===== config.mk =====
export PLATFORM = asap7
export DESIGN_NAME = cdb_arbiter
export DESIGN_NICKNAME = d
export VERILOG_FILES = /design/src/rtl/cdb_arbiter.sv
export SDC_FILE = /design/constraint.sdc
export NUM_CORES = 1
export LEC_CHECK = 0
export ABC_AREA = 1
export ABC_CLOCK_PERIOD_IN_PS = 330
export BUFFER_PORTS_ARGS = -buffer_cell BUFx4_ASAP7_75t_R
export CELL_PAD_IN_SITES_DETAIL_PLACEMENT = 0
export CELL_PAD_IN_SITES_GLOBAL_PLACEMENT = 1
export CORE_MARGIN = 3
export CORE_UTILIZATION = 41
export CORNER = TC
export CTS_CLUSTER_DIAMETER = 5
export DETAILED_ROUTE_END_ITERATION = 12
export MAX_ROUTING_LAYER = M5
export PLACE_DENSITY = 0.9
export SLEW_MARGIN = 20
export SYNTH_ARGS = -nofsm -noshare
export SYNTH_HDL_FRONTEND = slang
export SYNTH_SLANG_ARGS = --single-unit
export TNS_END_PERCENT = 20

===== constraint.sdc =====
# times in ps, capacitances in fF
create_clock -name clk -period 330 [get_ports clk]
set_input_delay 82.5 -clock clk [delete_from_list [all_inputs] [get_ports clk]]
set_output_delay 82.5 -clock clk [all_outputs]
set_load 1 [all_outputs]

===== src/rtl/cdb_arbiter.sv =====
// Common-data-bus arbiter: one registered broadcast per cycle, chosen from NUM_UNITS requesters.
// Define CDB_ARB_ROUND_ROBIN_EN for rotating priority; otherwise lowest index wins.
`ifndef NUM_CDBBITS
`define NUM_CDBBITS 38
`endif
`ifndef CDB_ON_FIELD
`define CDB_ON_FIELD (`NUM_CDBBITS-1)
`endif

module cdb_arbiter #(
  parameter int NUM_UNITS = 4,
  parameter int PAY_W     = `NUM_CDBBITS-1
) (
  input  logic                       clk,
  input  logic                       rst,
  input  logic                       flush,
  input  logic [NUM_UNITS-1:0]       req,
  input  logic [NUM_UNITS*PAY_W-1:0] payload,
  output logic [PAY_W:0]             cdb,
  output logic [NUM_UNITS-1:0]       grant,
  output logic                       conflict
);

  localparam int PTR_W = (NUM_UNITS > 1) ? $clog2(NUM_UNITS) : 1;

  logic [PTR_W-1:0]                  base;
  logic [PTR_W-1:0]                  win_idx;
  logic [NUM_UNITS-1:0]              win_oh;
  logic [NUM_UNITS-1:0]              grant_nxt;
  logic                              found;
  logic                              conflict_nxt;
  logic [NUM_UNITS-1:0][PAY_W-1:0]   lane_pay;
  logic [PAY_W-1:0]                  bus_pay;

`ifdef CDB_ARB_ROUND_ROBIN_EN
  logic [PTR_W-1:0] ptr;

  // ptr only advances on a real broadcast; idle and flushed cycles leave it alone.
  always_ff @(posedge clk or posedge rst) begin
    if (rst)
      ptr <= '0;
    else if (found && !flush)
      ptr <= (win_idx == PTR_W'(NUM_UNITS-1)) ? '0 : win_idx + 1'b1;
  end

  assign base = ptr;
`else
  logic unused_win_idx;
  assign unused_win_idx = ^win_idx;
  assign base = '0;
`endif

  // Search upward from base with wrap; first requester found wins.
  always_comb begin
    int idx;
    logic [PTR_W-1:0] cand;
    idx     = 0;
    cand    = '0;
    win_oh  = '0;
    win_idx = '0;
    found   = 1'b0;
    for (int o = 0; o < NUM_UNITS; o++) begin
      idx  = (int'(base) + o) % NUM_UNITS;
      cand = PTR_W'(idx);
      if (!found && req[cand]) begin
        found        = 1'b1;
        win_idx      = cand;
        win_oh[cand] = 1'b1;
      end
    end
  end

  assign grant_nxt    = flush ? '0 : win_oh;
  assign conflict_nxt = !flush && ((req & (req - 1'b1)) != '0);

  // One-hot gated OR mux: an idle bus carries zero payload, never stale data.
  for (genvar g = 0; g < NUM_UNITS; g++) begin : g_lane
    assign lane_pay[g] = grant_nxt[g] ? payload[g*PAY_W +: PAY_W] : '0;
  end

  always_comb begin
    bus_pay = '0;
    for (int u = 0; u < NUM_UNITS; u++)
      bus_pay = bus_pay | lane_pay[u];
  end

  always_ff @(posedge clk or posedge rst) begin
    if (rst) begin
      cdb      <= '0;
      grant    <= '0;
      conflict <= 1'b0;
    end else begin
      cdb      <= {|grant_nxt, bus_pay};
      grant    <= grant_nxt;
      conflict <= conflict_nxt;
    end
  end

endmodule


== Yosys cells after proc, flatten, opt, wreduce, memory -nomap -nowiden ==
Index checks and enable logic that the tools add are counted.
Storage, ports and cells
  word-level logic and storage cells: 30
  memories: 0
  bits in read-only memories: 0
  bits in latches: 0
  RAM bits: 0
  input bits: 155
  register bits after elaboration: 43
Cells by class
  $lt $le $gt $ge: 0
  add/subtract/negate cells: 1
  bitwise operators: 4
  eq/ne operators: 0
  reduce and logical (&&, ||, !) cells: 10
  multiply operators: 0
  divide/modulo/power cells: 0
  shift operators: 0
  muxes and demuxes: 12
Operator list (count)
  2-to-1 mux 37 bit: 4
  bitwise OR 37 bit: 3
  2-to-1 mux 4 bit: 2
  bitwise AND 4 bit: 1
  logical AND 1 bit: 4
  logical NOT 1 bit: 4
  2-to-1 mux 1 bit: 4
  nonzero test 4 bit: 1
  OR reduction 4 bit: 1
  subtractor 4 x 1 -> 4 bit, second input constant: 1
  2-to-1 mux 3 bit: 1
  2-to-1 mux 2 bit: 1

== Longest topological paths before layout ==
Gate-level depths: netlist (run 1).
  word-level depth: 15
  depth in mapped cells: 6

== Worst setup path after synthesis (run 1) ==
OpenSTA, ideal clock, no wires.
  kind: input to register
  start: input flush
  end: register cdb[10]
  setup slack: 106.4 ps
  arrival time: 195.5 ps
  library setup time: 28.0 ps
  required time: 302.0 ps
  buffers on the path: 3
  stages: 6
  cells stage by stage: BUFx6f > NOR3x1 > BUFx6f > BUFx6f > AOI21x1 > NAND3x1
On the way
  word-level cells in the longest chain between the ends: 5
  elaborated cells on any way between the ends: 8
  those cells by class: mux (5); bitwise (3)
Ends and longest elaborated chain
  from (decl): line 16  | input logic flush,
  2-to-1 mux 4 bit (*): line 73  | assign grant_nxt = flush ? '0 : win_oh;
  2-to-1 mux 37 bit: line 78  | assign lane_pay[g] = grant_nxt[g] ? payload[g*PAY_W +: PAY_W] : '0;
  bitwise OR 37 bit (2 in series): line 84  | bus_pay = bus_pay | lane_pay[u];
  bitwise OR 37 bit (*): line 84
  via bus_pay[10]: line 33  | logic [PAY_W-1:0] bus_pay;
  to (signal assigned): line 93  | cdb <= {|grant_nxt, bus_pay};
  to (decl): line 19  | output logic [PAY_W:0] cdb,
The timed path passes the listed nets; every way through them passes the cells marked *.

== Final worst setup path (run 1) ==
  start: register cdb[1]
  end: output cdb[1]
No word-level cell between the ends.

==> results of run 1 <==
area by class of cell:
| class | instances | area (um^2) |
|---|---|---|
| clock buffer | 6 | 0.714 |
| clock inverter | 2 | 0.175 |
| fill | 691 | 53.1 |
| inverter | 86 | 3.82 |
| multi-input combinational | 196 | 30.6 |
| sequential | 43 | 16.3 |
| tap | 84 | 2.45 |
| tie | 43 | 1.88 |
| timing repair buffer | 213 | 22.0 |
per-stage QoR:
step	area, um^2	total power, uW	hold slack (ps)
after global placement	77.1	284	114
after global routing	78.0	393	45.0
final	78.0	379	47.2
after detailed placement	77.1	286	115
after CTS	78.0	384	46.3
after floorplan	57.2	207	85.6
final timing paths:
check | endpoint | cells past startpoint
worst max-delay path | cdb[1] | 2
worst min-delay path | cdb[33]$_DFF_PP0_ | 3
max in group asynchronous | cdb[10]$_DFF_PP0_ | 2
min in group asynchronous | cdb[33]$_DFF_PP0_ | 2
power by group through the flow:
stage               clock network, uW  registers [uW]  logic (uW)
finish                           98.9             122         158
global route                      105             123         166
CTS                               101             122         160
detailed placement                  0             126         160
global placement                    0             126         158
floorplan                           0             125        81.6
layout by cell type (no fill, tap or decap):
cell / n
BUFx4: 202
NAND3x1: 103
INVx1: 82
DFFASRHQNx1: 43
TIEHIx1: 43
NOR3x1: 38
AOI21x1: 38
NAND3x2: 8
BUFx3: 8
BUFx6f: 8
INVx2: 4
NOR2x2: 3
AND2x2: 2
NOR3x2: 1
NOR2x1: 1
MAJx2: 1
OAI22x1: 1
INVx3: 1
INVx5: 1
BUFx10: 1
cell families after synthesis:
logic type / Yosys count / synth area share (%)
compound gates: 39 / 8.27
fa+ha+maj: 1 / 0.237
buf+inv: 115 / 15.1
flops: 43 / 29.5
other cells: 1 / 0.0791
simple gates: 156 / 46.9
metal layers:
layer / GRT usage (%) / wire length (um)
M6: - / 0
M2: 12.1 / 545
M7: - / 0
M5: 4.26 / 195
M4: 5.04 / 299
M3: 12.2 / 719
registers in the layout, indices dropped and copies added (netlist names):
register	count
grant	4
conflict	1
cdb	38
==> out/results.tsv, run 1 <==
stage	metric	value	unit
global_route	gr-usage-all-layers	8.81	%
synth	synth_area_per_cell	0.156	um^2
pwr	p_seq_share	32.3	%
worst_setup_path	crit_path_top_delay_cell	DFFASRHQNx1	
placed_design	pre_cts_ws	56.0	ps
routing	route.vias.total	4041	
pwr	pwr-share-comb	41.6	%
clocking	numClockSinks	43	
worst_setup_path	cp_num_buf_inv	2	
synth	synth_top_area_cell	NAND3x1	
clocking	h-tree-depth	2	
layout	finalNonFillerCells	673	
worst_setup_path	cp.required	248	ps
clocking	cts_root_buf	BUFx4	
worst_setup_path	path_class	register to output port	
synth	async_flop_share	100	%
synth	netlist-cell-type-count	20	
global_route	grt_pass1_vias	4106	
min_path	min_from	payload[70]	
synth	yosysWarnings	1	
sta	rsz0062_at_grt	no	
synth	synth_top_flop_cell	DFFASRHQNx1	
clocking	cts.clk_slew.worst_paths	28	ps
layout	fin_nets	743	
global_route	grt_max_degree	44	
worst_setup_path	setup.worst_path.start_class	register	
synth	ys_top_cells_by_count	103 x NAND3x1, 83 x INVx1, 43 x DFFASRHQNx1	
pwr	p_sw	136	uW
global_route	grt_pass1_wl	2.51	mm
clocking	cts_tree	built	
sta	fin_tns_setup	0	ps
global_route	grt-ovfl-total	0	
sta	finalMaxSlewViolations	0	
run	cap_violations	0	
pwr	p_clk_share	26.1	%
floorplan	pin_count	198	
placed_design	place_congestion	0.566	
layout	diodes	0	
worst_setup_path	cp_cell_sequence	INVx1 > BUFx4	
routing	wirelength	1.76	mm
pwr	power_density	4860	nW/um^2
synth	synth.area.top_cells	NAND3x1 30%, DFFASRHQNx1 29%, NOR3x1 11%, AOI21x1 8.0%, INVx1 6.6%	
synth	seq_area_frac_synth	29.5	%
sta	setup_viol	0	
clocking	cts-hold-fix-buffers	0	
layout	final_util	59.5	%
floorplan	die_area	310	um^2
floorplan	core_area	131	um^2
sta	layout_min_cycle_time	238	ps
routing	wl_per_cell	2.61	um
worst_setup_path	crit_path_max_incr_delay	61	ps
routing	drtIter0Drc	32	
worst_setup_path	crit_path_max_fanout	1	
sta	fin_ws	91.8	ps
sta	fmax	4.20	GHz
pwr	p_int	242	uW
placed_design	dp_hpwl	1.50	mm
worst_setup_path	crit_family	flip-flops	
sta	min_period_over_period	72.2	%
layout	syn_to_final_growth	40.9	%
placed_design	io_buffers	197	
routing	drc	0	
synth	syn_area	55.3	um^2
sta	final_hold_viol_count	0	
floorplan	fp-row-count	42	
synth	synth-seq-cells	43	
sta	worstMarginPinSlew	194	ps
clocking	cts-buffers-inserted	5	
floorplan	die_h	17.6	um
synth	yosysMostFrequentCell	NAND3x1	
floorplan	initial_core_util	42.2	%
layout	drive_gt1_share	40.7	%
placed_design	numPlacedInstances	665	
pwr	p_leak	0.0572	uW
worst_setup_path	crit_path_end_kind	output port	
clocking	clk_path_buf_depth	2	
pwr	sw_frac_of_total	36.0	%
synth	synthCells	355	
pwr	peakVddDrop	1.69	mV
routing	dr.pass1.iters	4	
routing	vias_per_cell	6.00	
floorplan	die_x	17.6	um
min_path	worstHoldPathType	input port to register	
worst_setup_path	crit_start	cdb[1]$_DFF_PP0_	
sta	slew_headroom	39.5	%
clocking	ctsResizeCount	0	
synth	synth.top_cell.area_share	29.9	%
worst_setup_path	worst_ep_arrival_time	156	ps
run_status	status	finished, final reports clean	
routing	postRouteAntennaNets	0	
clocking	cts_setup_buffers	0	
Note: power is estimated with default switching activity, not from simulation.
==> run 2: changes to the inputs <==
Settings changed: ABC_AREA 1 to 0, ABC_CLOCK_PERIOD_IN_PS 330 to 250, CORE_UTILIZATION 41 to 32, PLACE_DENSITY 0.9 to 0.85.
Clock period 330 ps to 250 ps, I/O delays scaled along.
==> out/results.tsv, run 2 <==
stage	metric	value	unit	change
sta	setup_viol	0		unchanged
layout	syn_to_final_growth	66.5	%	was 40.9%
pwr	pwr-share-comb	36.6	%	was 41.6%
worst_setup_path	cp_cell_sequence	INVx1 > BUFx4		unchanged
synth	ys_top_cells_by_count	46 x INVx1, 43 x DFFASRHQNx1, 27 x AO22x1		was 103 x NAND3x1, 83 x INVx1, 43 x DFFASRHQNx1
worst_setup_path	worst_ep_arrival_time	157	ps	was 156 ps
layout	regArea	16.3	um^2	unchanged
clocking	cts.clk_slew.worst_paths	42	ps	was 28 ps
routing	drtIter0Drc	126		was 32
layout	multi_input_area	14.7	um^2	was 30.6 um^2
synth	synth_top_flop_cell	DFFASRHQNx1		unchanged
floorplan	initial_core_util	33.1	%	was 42.2%
sta	slew_headroom	74.9	%	was 39.5%
layout	finalNonFillerCells	548		was 673
routing	dr.pass1.iters	6		was 4
run_status	status	finished, final reports clean		unchanged
sta	rsz0062_at_grt	no		unchanged
synth	synth.top_cell.area_share	45.8	%	was 29.9%
sta	min_period_over_period	87.6	%	
min_path	worstHoldPathType	input port to asynchronous set/reset pin		was input port to register
synth	yosysWarnings	1		unchanged
layout	regMostFlops	cdb		unchanged
global_route	grt_pass1_vias	3380		was 4106
run	cap_violations	0		unchanged
clocking	cts-buffers-inserted	5		unchanged
global_route	grt_max_degree	42		was 44
routing	wirelength	1.54	mm	was 1.76 mm
sta	fmax	4.56	GHz	
clocking	h-tree-depth	2		unchanged
layout	final_cell_mix	197 x BUFx4, 45 x INVx1, 43 x DFFASRHQNx1, 43 x TIEHIx1, 27 x AO22x1		was 202 x BUFx4, 103 x NAND3x1, 82 x INVx1
pwr	total_power	435	uW	was 379 uW
worst_setup_path	crit_path_end_kind	output port		unchanged
pwr	peakVddDrop	3.34	mV	was 1.69 mV
sta	finalMaxSlewViolations	0		unchanged
routing	m2_length	505	um	was 545 um
layout	fill_cells	602		was 691
synth	synth_area_per_cell	0.149	um^2	was 0.156 um^2
clocking	ctsResizeCount	0		unchanged
sta	worstMarginPinSlew	80.3	ps	was 194 ps
placed_design	dp_hpwl	1.31	mm	was 1.50 mm
global_route	grt-ovfl-total	0		unchanged
worst_setup_path	cp.required	188	ps	was 248 ps
worst_setup_path	path_class	register to output port		unchanged
routing	route.vias.total	3468		was 4041
sta	fin_tns_setup	0	ps	unchanged
pwr	p_clk_share	27.2	%	was 26.1%
synth	synth.area.top_cells	DFFASRHQNx1 46%, AO22x1 10%, AO221x1 7.4%, AO32x1 6.2%, INVx1 5.7%		was NAND3x1 30%, DFFASRHQNx1 29%, NOR3x1 11%, AOI21x1 8.0%, INVx1 6.6%
layout	top_regs	cdb x38, grant x4, conflict x1		unchanged
clocking	cts_root_buf	BUFx2		was BUFx4
worst_setup_path	crit_path_top_delay_cell	DFFASRHQNx1		unchanged
pwr	p_int	310	uW	was 242 uW
synth	netlist-cell-type-count	23		was 20
placed_design	io_buffers	197		unchanged
synth	synth_top_area_cell	DFFASRHQNx1		was NAND3x1
worst_setup_path	crit_path_max_incr_delay	64	ps	was 61 ps
clocking	clk_path_buf_depth	2		unchanged
clocking	cts_setup_buffers	0		unchanged
global_route	gr-usage-all-layers	8.44	%	was 8.81%
placed_design	place_congestion	0.576		was 0.566
floorplan	pin_count	198		unchanged
synth	async_flop_share	100	%	unchanged
sta	fin_ws	30.9	ps	was 91.8 ps
pwr	p_leak	0.0468	uW	was 0.0572 uW
pwr	sw_frac_of_total	28.9	%	was 36.0%
worst_setup_path	setup.worst_path.start_class	register		unchanged
layout	fin_nets	626		was 743
clocking	cts_tree	built		unchanged
floorplan	die_h	16.5	um	was 17.6 um
pwr	p_sw	126	uW	was 136 uW
floorplan	die_area	274	um^2	was 310 um^2
layout	largest_register_ffs	38		unchanged
sta	final_hold_viol_count	0		unchanged
global_route	grt_pass1_wl	2.17	mm	was 2.51 mm
routing	wl_per_cell	2.81	um	was 2.61 um
layout	drive_gt1_share	50.2	%	was 40.7%
placed_design	pre_cts_ws	14.0	ps	was 56.0 ps
routing	drc	0		unchanged
placed_design	numPlacedInstances	540		was 665
routing	wl_m4	247	um	was 299 um
sta	layout_min_cycle_time	219	ps	
routing	vias_per_cell	6.33		was 6.00
layout	final_common_cell	BUFx4		unchanged
layout	diodes	0		unchanged
synth	yosysMostFrequentCell	INVx1		was NAND3x1
routing	wl_m3	601	um	was 719 um
synth	synthCells	239		was 355
pwr	p_seq_share	36.2	%	was 32.3%
floorplan	die_x	16.5	um	was 17.6 um
worst_setup_path	crit_path_max_fanout	1		unchanged
routing	postRouteAntennaNets	0		unchanged
floorplan	core_area	107	um^2	was 131 um^2
clocking	cts-hold-fix-buffers	0		unchanged
clocking	numClockSinks	43		unchanged
synth	synth-seq-cells	43		unchanged
floorplan	fp-row-count	38		was 42
pwr	power_density	7350	nW/um^2	was 4860 nW/um^2
layout	final_util	55.1	%	was 59.5%
synth	syn_area	35.6	um^2	was 55.3 um^2
synth	seq_area_frac_synth	45.8	%	was 29.5%
run 2: cell count changes in the layout (fill, tap and decap cells not counted), moves of 5 or more:
cell,before,now
AOI21x1,38,0
INVx1,82,45
NAND3x1,103,0
AO221x1,0,18
NAND3x2,8,0
AO32x1,0,19
BUFx2,0,5
AO22x2,0,10
AND4x1,0,18
AO22x1,0,27
BUFx6f,8,3
BUFx4,202,197
NOR3x1,38,0
AO21x1,0,19
run 2: metal layers:
layer	track usage [%]	up-vias	part of all wire, %
M7	-	-	0
M6	-	0	0
M5	4.65	0	12
M4	4.83	110	16
M3	11.1	302	39
M2	11.8	1745	33
M1	-	1311	-
run 2: layout make-up:
class,instances,area share [%]
flip-flops and latches,43,27.5
well taps,76,3.74
clock buffers,7,1.25
tie cells,43,3.17
clock inverters,1,0.123
repair buffers,208,35.8
inverters,48,3.62
multi-input cells,122,24.7
run 2: worst max path at each step:
| stage | endpoint | depth (start not counted) | slack [ps] | from |
|---|---|---|---|---|
| final | cdb[37] | 2 | 31 | cdb[37]$_DFF_PP0_ |
| after global routing | cdb[37] | 2 | 22 | cdb[37]$_DFF_PP0_ |
| after CTS | cdb[7] | 2 | 28 | cdb[7]$_DFF_PP0_ |
| after detailed placement | cdb[20]$_DFF_PP0_ | 6 | 14 | req[1] |
| after global placement | cdb[5]$_DFF_PP0_ | 6 | 16 | req[0] |
| after floorplan | cdb[25]$_DFF_PP0_ | 7 | 31 | req[1] |
run 2: power groups by stage:
stage	clock (uW)	combinational [uW]	sequential [uW]
after floorplan	0	64.3	162
after global placement	0	160	163
after detailed placement	0	161	163
after CTS	123	161	158
after global routing	127	167	158
final	119	159	158
run 2: metrics by stage:
stage / cell area (um^2) / hold slack, ps
6_report: 59.3 / 19.5
3_3_place_gp: 58.5 / 88.0
3_5_place_dp: 58.5 / 88.0
4_1_cts: 59.3 / 17.1
2_1_floorplan: 37.4 / 70.9
5_1_grt: 59.3 / 16.2
run 2: worst max-delay path: cells and delay by family, from the launching register on:
| family | cells | cell delay (ps) |
|---|---|---|
| DFF | 1 | 64 |
| buffers and inverters | 2 | 36 |
run 2: cells by family (layout without fill, tap and decap cells):
logic type	count (synthesis)	in the layout	share of synthesized area (%)
AO/OA/AOI/OAI	94	94	32.7
AND/OR/NAND/NOR	27	27	8.19
other	1	43	0.123
flip-flops	43	43	45.8
buffers and inverters	73	264	12.9
adder cells (fa/ha/maj)	1	1	0.369
==> run 3: changes to the inputs <==
Settings changed: CTS_BUF_LIST from default to BUFx8_ASAP7_75t_R.
==> out/results.tsv, run 3 (synthesis results as in run 2) <==
stage	metric	value	unit	change
layout	final_cell_mix	197 x BUFx4, 45 x INVx1, 43 x DFFASRHQNx1, 43 x TIEHIx1, 27 x AO22x1		unchanged
worst_setup_path	crit_family	flip-flops		unchanged
routing	dr.pass1.iters	4		was 6
layout	top_regs	cdb x38, grant x4, conflict x1		unchanged
sta	hold_ws	32.6	ps	was 19.5 ps
sta	fmax	4.88	GHz	was 4.56 GHz
min_path	worstHoldPathType	input port to asynchronous set/reset pin		unchanged
worst_setup_path	crit_end	cdb[37]		unchanged
clocking	cts-hold-fix-buffers	0		unchanged
sta	setup_viol	0		unchanged
clocking	cts_root_buf	BUFx8		was BUFx2
global_route	gr-usage-all-layers	8.44	%	about the same
worst_setup_path	crit_path_max_incr_delay	57	ps	was 64 ps
sta	min_period_over_period	82.0	%	was 87.6%
floorplan	die_x	16.5	um	unchanged
clocking	numClockSinks	43		unchanged
routing	wl_per_cell	2.81	um	unchanged
sta	final_hold_viol_count	0		unchanged
global_route	grt_use_m3	11.1	%	unchanged
floorplan	die_area	274	um^2	unchanged
sta	layout_min_cycle_time	205	ps	was 219 ps
pwr	total_power	472	uW	was 435 uW
layout	diodes	0		unchanged
floorplan	pin_count	198		unchanged
global_route	grt_use_m4	4.83	%	unchanged
global_route	grt-ovfl-total	0		unchanged
global_route	busiest_layer	M2		unchanged
floorplan	core_area	107	um^2	unchanged
layout	drive_gt1_share	50.2	%	unchanged
placed_design	numPlacedInstances	540		unchanged
clocking	cts_tree	built		unchanged
sta	rsz0062_at_grt	no		unchanged
layout	syn_to_final_growth	67.6	%	was 66.5%
worst_setup_path	crit_start	cdb[37]$_DFF_PP0_		unchanged
layout	largest_register_ffs	38		unchanged
worst_setup_path	cp_cell_sequence	INVx1 > BUFx4		unchanged
sta	worstMarginPinSlew	81.2	ps	was 80.3 ps
clocking	clk_path_buf_depth	2		unchanged
routing	wirelength	1.54	mm	unchanged
placed_design	place_congestion	0.576		unchanged
layout	regMostFlops	cdb		unchanged
clocking	cts.clk_slew.worst_paths	17	ps	was 42 ps
sta	slew_headroom	74.6	%	was 74.9%
clocking	h-tree-depth	2		unchanged
floorplan	initial_core_util	33.1	%	unchanged
worst_setup_path	crit_path_max_fanout	1		unchanged
sta	finalMaxSlewViolations	0		unchanged
pwr	peakVddDrop	4.22	mV	was 3.34 mV
floorplan	fp-row-count	38		unchanged
placed_design	dp_hpwl	1.31	mm	unchanged
pwr	p_leak	0.0474	uW	was 0.0468 uW
pwr	power_density	7910	nW/um^2	was 7350 nW/um^2
worst_setup_path	worst_ep_arrival_time	142	ps	was 157 ps
global_route	grt_max_degree	42		unchanged
routing	drtIter0Drc	116		was 126
worst_setup_path	cp_num_buf_inv	2		unchanged
layout	final_common_cell	BUFx4		unchanged
run_status	status	finished, final reports clean		unchanged
routing	postRouteAntennaNets	0		unchanged
global_route	grt_use_m2	11.8	%	about the same
clocking	ctsResizeCount	0		unchanged
worst_setup_path	worstSetupPathDepth	2		unchanged
sta	fin_tns_setup	0	ps	unchanged
worst_setup_path	crit_path_end_kind	output port		unchanged
clocking	cts_setup_buffers	0		unchanged
worst_setup_path	setup.worst_path.start_class	register		unchanged
routing	route.vias.total	3467		was 3468
worst_setup_path	path_class	register to output port		unchanged
routing	vias_per_cell	6.33		about the same
run	cap_violations	0		unchanged
floorplan	die_h	16.5	um	unchanged
global_route	grt_pass1_wl	2.17	mm	about the same
clocking	cts-buffers-inserted	5		unchanged
layout	fin_nets	626		unchanged
global_route	grt_pass1_vias	3380		unchanged
worst_setup_path	cp.required	188	ps	about the same
layout	finalNonFillerCells	548		unchanged
routing	drc	0		unchanged
placed_design	io_buffers	197		unchanged
worst_setup_path	crit_path_top_delay_cell	DFFASRHQNx1		unchanged
[run 3: changes by cell type in the layout (fill, tap and decap cells not counted), sizes merged]
cell / change
BUF: -1
INV: +1
[run 3: area by class of cell]
class                      instances  area [um^2]
tie                               43         1.88
timing repair buffer             208         21.2
sequential                        43         16.3
inverter                          48         2.14
multi-input combinational        122         14.7
fill                             601         47.9
clock inverter                     2        0.131
clock buffer                       6         1.05
tap                               76         2.22
[run 3: worst min-delay path by stage]
stage / from / to / slack, ps / depth (start not counted)
floorplan: payload[132] / cdb[21]$_DFF_PP0_ / 71 / 1
global placement: rst / cdb[28]$_DFF_PP0_ / 88 / 2
detailed placement: rst / cdb[28]$_DFF_PP0_ / 88 / 2
CTS: rst / cdb[28]$_DFF_PP0_ / 33 / 2
global route: rst / cdb[28]$_DFF_PP0_ / 34 / 2
finish: rst / cdb[28]$_DFF_PP0_ / 33 / 2
[run 3: layer usage]
layer  vias to the layer above  wire length, um  part of all wire [%]
M1                        1311                -                     -
M2                        1742              504                    33
M3                         299              601                    39
M4                         115              245                    16
M5                           0              188                    12
M6                           0                0                     0
M7                           -                0                     0
[run 3: stage by stage]
| stage | instance area, um^2 | utilization [%] | worst slack, ps |
|---|---|---|---|
| finish | 59.6 | 55.5 | 45.0 |
| global route | 59.6 | 55.5 | 38.7 |
| CTS | 59.6 | 55.5 | 43.2 |
| detailed placement | 58.5 | 54.4 | 14.0 |
| global placement | 58.5 | 54.4 | 16.3 |
| floorplan | 37.4 | - | 31.2 |
[run 3: report_power, final]
part / internal, uW / switching (uW)
logic: 104 / 55.5
registers: 155 / 3.82
clock network: 84.1 / 69.2
total: 343 / 128
